File: config.mk
export PLATFORM = asap7
export DESIGN_NAME = mem_port_arbiter_flat
export DESIGN_NICKNAME = d
export VERILOG_FILES = /design/src/rtl/mem_port_arbiter_if.sv /design/src/rtl/mem_port_arbiter.sv /design/src/flat_wrapper.sv
export SDC_FILE = /design/constraint.sdc
export NUM_CORES = 1
export LEC_CHECK = 0
export BUFFER_PORTS_ARGS = -buffer_cell BUFx2_ASAP7_75t_R
export CORE_UTILIZATION = 47
export CORNER = WC
export CTS_CLUSTER_DIAMETER = 40
export CTS_CLUSTER_SIZE = 25
export DETAILED_ROUTE_END_ITERATION = 10
export PLACE_DENSITY = 0.78
export SYNTH_ARGS = -nofsm -noshare
export SYNTH_HDL_FRONTEND = slang
export SYNTH_SLANG_ARGS = --single-unit
File: constraint.sdc
# times in ps, capacitances in fF
create_clock -name clk -period 360 [get_ports clk]
set_input_delay 18 -clock clk [delete_from_list [all_inputs] [get_ports clk]]
set_output_delay 18 -clock clk [all_outputs]
set_load 1 [all_outputs]
File: src/rtl/mem_port_arbiter_if.sv
// Bundle of request, response and memory-side signals for the unified
// memory port arbiter. The arbiter takes the slave view; the requesters
// plus the memory together form the master view.
interface mem_port_arbiter_if #(
    parameter int ADDR_W = 14,
    parameter int DATA_W = 32
);
    logic              if_req;
    logic [ADDR_W-1:0] if_addr;
    logic              if_ack;
    logic [DATA_W-1:0] if_rdata;
    logic              dm_req;
    logic              dm_we;
    logic [ADDR_W-1:0] dm_addr;
    logic [DATA_W-1:0] dm_wdata;
    logic              dm_ack;
    logic [DATA_W-1:0] dm_rdata;
    logic              mem_en;
    logic              mem_we;
    logic [ADDR_W-1:0] mem_addr;
    logic [DATA_W-1:0] mem_wdata;
    logic [DATA_W-1:0] mem_rdata;
    logic              stall_if;
    logic              stall_mem;
    logic              busy;

    modport slave (
        input  if_req, if_addr, dm_req, dm_we, dm_addr, dm_wdata, mem_rdata,
        output if_ack, if_rdata, dm_ack, dm_rdata,
        output mem_en, mem_we, mem_addr, mem_wdata,
        output stall_if, stall_mem, busy
    );

    modport master (
        output if_req, if_addr, dm_req, dm_we, dm_addr, dm_wdata, mem_rdata,
        input  if_ack, if_rdata, dm_ack, dm_rdata,
        input  mem_en, mem_we, mem_addr, mem_wdata,
        input  stall_if, stall_mem, busy
    );
endinterface

File: src/rtl/mem_port_arbiter.sv
// Arbiter for the single-ported unified memory shared by instruction fetch
// (IF) and the load/store unit (DM). One access at a time: sample requests
// in IDLE, issue one command cycle, wait out the fixed read latency, then
// pulse the winner's ack. DM wins contention until it has taken
// MAX_DATA_STREAK contested grants in a row, then a waiting IF gets through.
module mem_port_arbiter #(
    parameter int ADDR_W          = 14,
    parameter int DATA_W          = 32,
    parameter int MEM_LAT         = 2,
    parameter int MAX_DATA_STREAK = 4
) (
    input logic               clk,
    input logic               rst,
    mem_port_arbiter_if.slave bus
);
    localparam logic [3:0] LAT_LAST   = 4'(MEM_LAT - 1);
    localparam logic [3:0] STREAK_MAX = 4'(MAX_DATA_STREAK);

    typedef enum logic [1:0] {
        IDLE = 2'd0,
        CMD  = 2'd1,
        WAIT = 2'd2,
        RESP = 2'd3
    } state_t;

    state_t            state_r;
    state_t            state_s;
    logic [3:0]        cnt_r;
    logic [3:0]        streak_r;
    logic [3:0]        streak_s;
    logic              win_dm_r;
    logic              lat_we_r;
    logic              gnt_s;
    logic              gnt_dm_s;
    logic              gnt_we_s;
    logic              mem_en_r;
    logic              mem_we_r;
    logic [ADDR_W-1:0] mem_addr_r;
    logic [DATA_W-1:0] mem_wdata_r;
    logic [DATA_W-1:0] if_rdata_r;
    logic [DATA_W-1:0] dm_rdata_r;
    logic              if_ack_r;
    logic              dm_ack_r;

    // Pick the winner among the requests seen this cycle; only acted on in IDLE
    always_comb begin
        gnt_s    = 1'b0;
        gnt_dm_s = 1'b0;
        streak_s = streak_r;
        if (state_r == IDLE) begin
            if (bus.if_req && bus.dm_req) begin
                gnt_s = 1'b1;
                if (streak_r < STREAK_MAX) begin
                    gnt_dm_s = 1'b1;
                    streak_s = streak_r + 4'd1;
                end else begin
                    gnt_dm_s = 1'b0;
                    streak_s = 4'd0;
                end
            end else if (bus.if_req) begin
                gnt_s    = 1'b1;
                gnt_dm_s = 1'b0;
                streak_s = 4'd0;
            end else if (bus.dm_req) begin
                gnt_s    = 1'b1;
                gnt_dm_s = 1'b1;
                streak_s = streak_r;
            end else begin
                gnt_s    = 1'b0;
                gnt_dm_s = 1'b0;
            end
        end else begin
            gnt_s    = 1'b0;
            gnt_dm_s = 1'b0;
        end
        gnt_we_s = gnt_dm_s & bus.dm_we;
    end

    // Next-state logic of the access sequencer
    always_comb begin
        state_s = state_r;
        case (state_r)
            IDLE: begin
                if (gnt_s) begin
                    state_s = CMD;
                end else begin
                    state_s = IDLE;
                end
            end
            CMD: begin
                if (lat_we_r) begin
                    state_s = RESP;
                end else begin
                    state_s = WAIT;
                end
            end
            WAIT: begin
                if (cnt_r == 4'd0) begin
                    state_s = RESP;
                end else begin
                    state_s = WAIT;
                end
            end
            RESP:    state_s = IDLE;
            default: state_s = IDLE;
        endcase
    end

    // State register
    always_ff @(posedge clk or negedge rst) begin
        if (!rst) begin
            state_r <= IDLE;
        end else begin
            state_r <= state_s;
        end
    end

    // Grant bookkeeping: winner id, latched direction, DM streak, latency count
    always_ff @(posedge clk or negedge rst) begin
        if (!rst) begin
            win_dm_r <= 1'b0;
            lat_we_r <= 1'b0;
            streak_r <= 4'd0;
            cnt_r    <= 4'd0;
        end else begin
            if (gnt_s) begin
                win_dm_r <= gnt_dm_s;
                lat_we_r <= gnt_we_s;
                streak_r <= streak_s;
            end
            if (state_r == CMD) begin
                cnt_r <= LAT_LAST;
            end else if ((state_r == WAIT) && (cnt_r != 4'd0)) begin
                cnt_r <= cnt_r - 4'd1;
            end
        end
    end

    // Memory command, read-data capture and ack pulses, all registered
    always_ff @(posedge clk or negedge rst) begin
        if (!rst) begin
            mem_en_r    <= 1'b0;
            mem_we_r    <= 1'b0;
            mem_addr_r  <= '0;
            mem_wdata_r <= '0;
            if_rdata_r  <= '0;
            dm_rdata_r  <= '0;
            if_ack_r    <= 1'b0;
            dm_ack_r    <= 1'b0;
        end else begin
            // The command registers double as the address/data latch so
            // mem_addr/mem_wdata simply hold after the command cycle.
            mem_en_r <= gnt_s;
            mem_we_r <= gnt_we_s;
            if (gnt_s) begin
                mem_addr_r <= gnt_dm_s ? bus.dm_addr : bus.if_addr;
                if (gnt_dm_s) begin
                    mem_wdata_r <= bus.dm_wdata;
                end
            end
            if ((state_r == WAIT) && (cnt_r == 4'd0)) begin
                if (win_dm_r) begin
                    dm_rdata_r <= bus.mem_rdata;
                end else begin
                    if_rdata_r <= bus.mem_rdata;
                end
            end
            if_ack_r <= (state_s == RESP) && !win_dm_r;
            dm_ack_r <= (state_s == RESP) && win_dm_r;
        end
    end

    assign bus.mem_en    = mem_en_r;
    assign bus.mem_we    = mem_we_r;
    assign bus.mem_addr  = mem_addr_r;
    assign bus.mem_wdata = mem_wdata_r;
    assign bus.if_rdata  = if_rdata_r;
    assign bus.dm_rdata  = dm_rdata_r;
    assign bus.if_ack    = if_ack_r;
    assign bus.dm_ack    = dm_ack_r;
    assign bus.stall_if  = bus.if_req & ~if_ack_r;
    assign bus.stall_mem = bus.dm_req & ~dm_ack_r;
    assign bus.busy      = (state_r != IDLE);
endmodule

File: src/flat_wrapper.sv
// flat-port wrapper written by rule: the top's interface ports become plain ports
module mem_port_arbiter_flat 
#(
    parameter int ADDR_W          = 14,
    parameter int DATA_W          = 32,
    parameter int MEM_LAT         = 2,
    parameter int MAX_DATA_STREAK = 4
)
  (clk, rst, bus_if_req, bus_if_addr, bus_dm_req, bus_dm_we, bus_dm_addr, bus_dm_wdata, bus_mem_rdata, bus_if_ack, bus_if_rdata, bus_dm_ack, bus_dm_rdata, bus_mem_en, bus_mem_we, bus_mem_addr, bus_mem_wdata, bus_stall_if, bus_stall_mem, bus_busy);
  mem_port_arbiter_if #(.ADDR_W(ADDR_W), .DATA_W(DATA_W)) bus_i ();
  input logic clk;
  input logic rst;
  input wire logic [$bits(bus_i.if_req)-1:0] bus_if_req;
  input wire logic [$bits(bus_i.if_addr)-1:0] bus_if_addr;
  input wire logic [$bits(bus_i.dm_req)-1:0] bus_dm_req;
  input wire logic [$bits(bus_i.dm_we)-1:0] bus_dm_we;
  input wire logic [$bits(bus_i.dm_addr)-1:0] bus_dm_addr;
  input wire logic [$bits(bus_i.dm_wdata)-1:0] bus_dm_wdata;
  input wire logic [$bits(bus_i.mem_rdata)-1:0] bus_mem_rdata;
  output wire logic [$bits(bus_i.if_ack)-1:0] bus_if_ack;
  output wire logic [$bits(bus_i.if_rdata)-1:0] bus_if_rdata;
  output wire logic [$bits(bus_i.dm_ack)-1:0] bus_dm_ack;
  output wire logic [$bits(bus_i.dm_rdata)-1:0] bus_dm_rdata;
  output wire logic [$bits(bus_i.mem_en)-1:0] bus_mem_en;
  output wire logic [$bits(bus_i.mem_we)-1:0] bus_mem_we;
  output wire logic [$bits(bus_i.mem_addr)-1:0] bus_mem_addr;
  output wire logic [$bits(bus_i.mem_wdata)-1:0] bus_mem_wdata;
  output wire logic [$bits(bus_i.stall_if)-1:0] bus_stall_if;
  output wire logic [$bits(bus_i.stall_mem)-1:0] bus_stall_mem;
  output wire logic [$bits(bus_i.busy)-1:0] bus_busy;
  assign bus_i.if_req = bus_if_req;
  assign bus_i.if_addr = bus_if_addr;
  assign bus_i.dm_req = bus_dm_req;
  assign bus_i.dm_we = bus_dm_we;
  assign bus_i.dm_addr = bus_dm_addr;
  assign bus_i.dm_wdata = bus_dm_wdata;
  assign bus_i.mem_rdata = bus_mem_rdata;
  assign bus_if_ack = bus_i.if_ack;
  assign bus_if_rdata = bus_i.if_rdata;
  assign bus_dm_ack = bus_i.dm_ack;
  assign bus_dm_rdata = bus_i.dm_rdata;
  assign bus_mem_en = bus_i.mem_en;
  assign bus_mem_we = bus_i.mem_we;
  assign bus_mem_addr = bus_i.mem_addr;
  assign bus_mem_wdata = bus_i.mem_wdata;
  assign bus_stall_if = bus_i.stall_if;
  assign bus_stall_mem = bus_i.stall_mem;
  assign bus_busy = bus_i.busy;
  mem_port_arbiter #(.ADDR_W(ADDR_W), .DATA_W(DATA_W), .MEM_LAT(MEM_LAT), .MAX_DATA_STREAK(MAX_DATA_STREAK)) u_core (.clk(clk), .rst(rst), .bus(bus_i));
endmodule
Word-level counts from Yosys, hierarchy flattened
Index checks and enable logic that the tools add are counted.

operators by class
  add/sub/neg operators = 2
  order comparisons = 1
  muxes and demuxes = 18
  reduce and logical (&&, ||, !) cells = 16
  bitwise operators = 6
  eq/ne operators = 4

operators by type and width
  operator                                                     number
  2-to-1 mux 4 bit                                             5
  2-to-1 mux 14 bit                                            1
  2-to-1 mux 1 bit                                             11
  one-hot mux 2 bit (4 select lines)                           1
  == test 2 bit (second input constant)                        3
  AND reduction 2 bit                                          3
  nonzero test 2 bit                                           3
  logical AND 1 bit                                            5
  adder 4 x 1 -> 4 bit (second input constant)                 1
  zero test 4 bit                                              1
  less-than comparator 4 x 3 -> 1 bit (second input constant)  1
  nonzero test 4 bit                                           1
  subtractor 4 x 1 -> 4 bit (second input constant)            1
  bitwise AND 1 bit                                            3
  NOT 1 bit                                                    3
  AND reduction 3 bit                                          1
  == test 2 x 1 -> 1 bit (second input constant)               1
  zero test 2 bit                                              1
  zero test 1 bit                                              1

storage, ports and cells
  bits in registers = 126
  input bits = 97
  output and inout bits = 117

Depth between registers and ports, before layout
  depth after elaboration = 8
  mapped depth = 8
  mapped depth without buffers = 5

Worst setup path after synthesis
Ideal clock, no wire load.

  kind = register to register
  from = register u_core.state_r[1]
  to = register u_core.mem_addr_r[10] (netlist: u_core.bus.mem_addr[10])
  buffers on the path = 3
  arrival = 385.6 ps
  slack = -36.3 ps
  period minus slack after synthesis = 396.3 ps
  data required time = 349.3 ps
  stages on the path, launching flop included = 8
  cells stage by stage = DFFASRHQNx1 > BUFx6f > AND2x4 > OA211x2 > BUFx2 > OR3x1 > OA211x2 > BUFx4f

on the way
  longest elaborated chain between the ends = 3
  elaborated cells on any way between the ends = 4
  classes of those cells = mux: 3; reduce/logical: 1

ends and longest elaborated chain
  element                 RTL line                 source
  from (decl)             mem_port_arbiter.sv:26   state_t state_r;
  from (signal assigned)  mem_port_arbiter.sv:114  state_r <= state_s;
  zero test 2 bit *       mem_port_arbiter.sv:50   if (state_r == IDLE) begin
  2-to-1 mux 1 bit        mem_port_arbiter.sv:50
  2-to-1 mux 14 bit       mem_port_arbiter.sv:156  mem_addr_r <= gnt_dm_s ? bus.dm_addr : bus.if_addr;
  to (signal assigned)    mem_port_arbiter.sv:156
  to (decl)               mem_port_arbiter.sv:38   logic [ADDR_W-1:0] mem_addr_r;

Mark *: on every way between the ends. The rest lies on a longest branch, timed or not.
A chain may end at the register's enable or synchronous reset.

Worst setup path in the final report
  from = register u_core.state_r[0]
  to = register u_core.mem_addr_r[10] (netlist: u_core.bus.mem_addr[10])

Same word-level chain as after synthesis.

==> summary.md <==
| Metric | Value |
|---|---|
| Final instance area | roughly 130 sq um |
| Drt wl/cell | 1.76 um |
| Routed M4 length | 296 um |
| Max stage delay on crit path | approximately 110 ps |
| CP Class | flip-flop to flip-flop |
| Worst Path Required | roughly 470 ps |
| Leakage power | 1390 nW |
| Asr flop ratio synth | 1.00 |
| Synthesized cell area | 83.3 sq um |
| Post-route minimum period | 387 ps |
| Final WL | approximately 2200 um |
| Main flop type after synthesis | DFFASRHQNx1 |
| IO Pins | between 200 and 250 |
| Switching Share | 0.320 |
| Area Growth Syn to Fin | 59.8% |
| Maximum vdd drop | 4.28 mV |
| Clock share of power | 0.184 |
| R2r worst-path depth | 5 |
| Power Density | between 10000 and 15000 nW/um^2 |
| CTS buffer count | 17 |
| Post-route DRC | 0 |
| FMAX | 2580 MHz |
| Post-synth cell types | 30 |
| Core Box Area | roughly 180 sq um |
| Critical Path AT | around 490 ps |
| H-tree level count | 4 |
| Critical-path top delay cell | DFFASRHQNx1 |
| Tot GR Track Use | 0.112 |
| CTS tree | built |
| Number of global-route vias before repair | between 7000 and 8000 |
| M2 Wirelength | 708 um |
| Period utilization | 1.08 |
| Reg power frac | 0.350 |
| Overall power | approximately 1.9 mW |
| Nets | 1265 |
| Sw Pwr | 0.602 mW |
| HP Class | primary input to flip-flop |
| Share of cells above drive strength 1 | 0.569 |
| Slew HR | 0.623 |
| Final setup margin | -27.4 ps |
| Hold Violations, Final | 0 |
| Clock sinks | ~130 |
| Vias | approximately 7500 |
| Antenna diodes | 0 |
| Synth top area cells | DFFASRHQNx1 (57%), OA21x2 (8.3%), NAND2x1 (7.2%), INVx1 (6.7%), AO21x1 (3.7%) |
| CTS root buf | BUFx4 |
| Die ar. | ~230 sq um |
| FF+latch count, synth | 125 |
| CP Capture Type | flip-flop |
| Area fraction of the dominant cell type after synthesis | 0.569 |
| Commonest cells post-synth | INVx1 (127), DFFASRHQNx1 (125), NAND2x1 (69) |
| Worst hold stages | 5 |
| Max Cap Viol | 0 |
| Outcome | complete, but fails checks |
| Pre-antenna DRT Iters | 4 |
| Worst-path clk slew | between 20 and 25 ps |
| CTS Buffer Depth | 2 |
| Die Y | 15.3 um |
| Skew final | around 7.7 ps |
| RSZ-0062 raised after global routing | yes |
| Endpoints failing setup | 92 |
| DRT antenna net count | 0 |
| Area after DPL | approximately 110 sq um |
| Placer Congestion | approximately 0.57 |
| Cell repeated most along the worst path | OA211x2 |
| M3 WL | around 1100 um |
| First DRT Iteration DRCs | a little over 200 |
| Global-route wire length before repair | approximately 3400 um |
| CP Max Fanout | 8 |
| Critical-path cell list | AND2x4 -> OA211x2 -> BUFx6f -> OR3x1 -> OA211x2 |
| Cell row count | just under 50 |
| Max-slew violation count | 0 |
| Buffers on Ports | ~210 |
| Syn avg cell area | 0.145 sq um |
| Count leader, synth | INVx1 |
| Clk Latency, worst-skew pair | ~120 ps |
| Synthesis Warnings | 1 |
| Cell count after synthesis | roughly 580 |
| Largest net degree at the start of global routing | 49 |
| Via density per instance | approximately 5.9 |
| Failing checks | negative setup slack |
| Initial Util | 0.474 |
| Worst setup SP type | flip-flop |
| Internal power | approximately 1.3 mW |
| GRT Residual Overflow | 0 |
| Combinational fraction of design power | 0.467 |
| Die extent in x | roughly 15 um |
| Hpwl dp | between 1000 and 1500 um |
| Sequential fraction of the synthesis area | 0.569 |
| Largest area contributor in the netlist | DFFASRHQNx1 |
| Slew of the pin with the lowest slew margin | between 100 and 150 ps |
## metal layers
layer | track usage | up-vias | share of wire
M5 | 0.0407 | 0 | 0.045
M2 | 0.232 | 3928 | 0.32
M1 | - | 2827 | -
M3 | 0.228 | 619 | 0.51
M7 | 0 | - | 0
M4 | 0.0510 | 116 | 0.13
M6 | 0 | 0 | 0
## area by class of cell
class | count | area [sq um]
timing repair buffer | 492 | 38.0
tap | 98 | 2.86
tie | 125 | 5.47
clock inverter | 3 | 0.219
clock buffer | 28 | 5.03
inverter | 129 | 5.72
multi-input combinational | 278 | 28.5
sequential | 125 | 47.4
fill | 743 | 42.6
## cell usage in the layout, fill, tap and decap left out, types with 2 or more instances in the layout
cell type / count
BUFx2: 469
INVx1: 126
DFFASRHQNx1: 125
TIEHIx1: 125
OA21x2: 68
NAND2x1: 51
AO21x1: 35
OR3x1: 30
BUFx10: 23
AND2x2: 21
NAND2x2: 18
OA211x2: 15
AND2x4: 13
BUFx6f: 11
BUFx3: 5
BUFx12f: 4
NOR2x1: 3
AO211x2: 3
OR2x2: 3
AND4x1: 3
INVx3: 3
BUFx8: 3
BUFx5: 3
INVx2: 2
OR5x1: 2
AND3x1: 2
OAI21x1: 2
AO32x1: 2
## sequential cells by signal, indices dropped and copies added (netlist names)
signal	flops
u_core.bus.dm_rdata	32
u_core.bus.if_rdata	32
u_core.bus.mem_wdata	32
u_core.bus.mem_addr	14
u_core.cnt_r	4
u_core.streak_r	3
u_core.state_r	2
u_core.bus.dm_ack	1
u_core.bus.if_ack	1
u_core.bus.mem_en	1
u_core.bus.mem_we	1
u_core.lat_we_r	1
u_core.win_dm_r	1
## repair_timing
item / 4_1_cts / 5_1_grt
cloned: 1 / 3
pin swaps: 5 / 3
endpoints found under the hold margin: 163 / 12
hold buffers: 209 / 21
setup endpoints to repair: 108 / 105
setup buffers: 3 / 2
## cells by family after synthesis
| family | count (synthesis) | synth area share |
|---|---|---|
| buffers and inverters | 174 | 0.116 |
| other | 1 | 0.000525 |
| adders and majority gates | 1 | 0.00157 |
| xor gates and xnor gates | 1 | 0.00192 |
| DFF | 125 | 0.569 |
| AOI/OAI and AO/OA | 125 | 0.152 |
| and+or+nand+nor | 149 | 0.159 |
## critical path, delay by kind of cell, from the launching register on
| family | cells | cell delay, ps |
|---|---|---|
| flip-flops | 1 | 115 |
| AND/OR/NAND/NOR | 2 | 93 |
| buffers and inverters | 1 | 41 |
| AO/OA/AOI/OAI | 2 | 122 |
## path summary, 6_finish.rpt
kind | slack [ps] | startpoint | end
hold reg to reg | 93 | u_core.streak_r[0]$_DFFE_PN0P_ | u_core.streak_r[0]$_DFFE_PN0P_
min in group asynchronous | 8 | rst | u_core.bus.mem_wdata[6]$_DFFE_PN0P_
max in group asynchronous | 287 | rst | u_core.bus.mem_wdata[21]$_DFFE_PN0P_
setup / recovery | -27 | u_core.state_r[0]$_DFF_PN0_ | u_core.bus.mem_addr[10]$_DFFE_PN0P_
setup reg to reg | -27 | u_core.state_r[0]$_DFF_PN0_ | u_core.bus.mem_addr[10]$_DFFE_PN0P_
hold / removal | 5 | bus_dm_wdata[18] | u_core.bus.mem_wdata[18]$_DFFE_PN0P_
## per-stage QoR
| stage | setup slack [ps] | cells | util | hold WS (ps) | TNS (ps) |
|---|---|---|---|---|---|
| after floorplan | -28.2 | 700 | - | -10.2 | -455 |
| after global placement | -17.1 | 1008 | 0.610 | 51.9 | -1109 |
| after detailed placement | -25.2 | 1008 | 0.610 | 48.7 | -1757 |
| after CTS | -20.0 | 1252 | 0.736 | -28.6 | -1274 |
| after global routing | -32.5 | 1278 | 0.758 | 0.0693 | -2064 |
| final | -27.4 | 1278 | 0.758 | 5.48 | -1591 |
## power by group through the flow
stage | registers [mW] | logic [mW] | clock network [mW]
2_1_floorplan | 0.638 | 0.591 | 0
3_3_place_gp | 0.651 | 0.761 | 0
3_5_place_dp | 0.652 | 0.769 | 0
4_1_cts | 0.647 | 0.821 | 0.348
5_1_grt | 0.665 | 0.916 | 0.359
6_report | 0.657 | 0.876 | 0.345
Power figures use the tool's default switching activity.
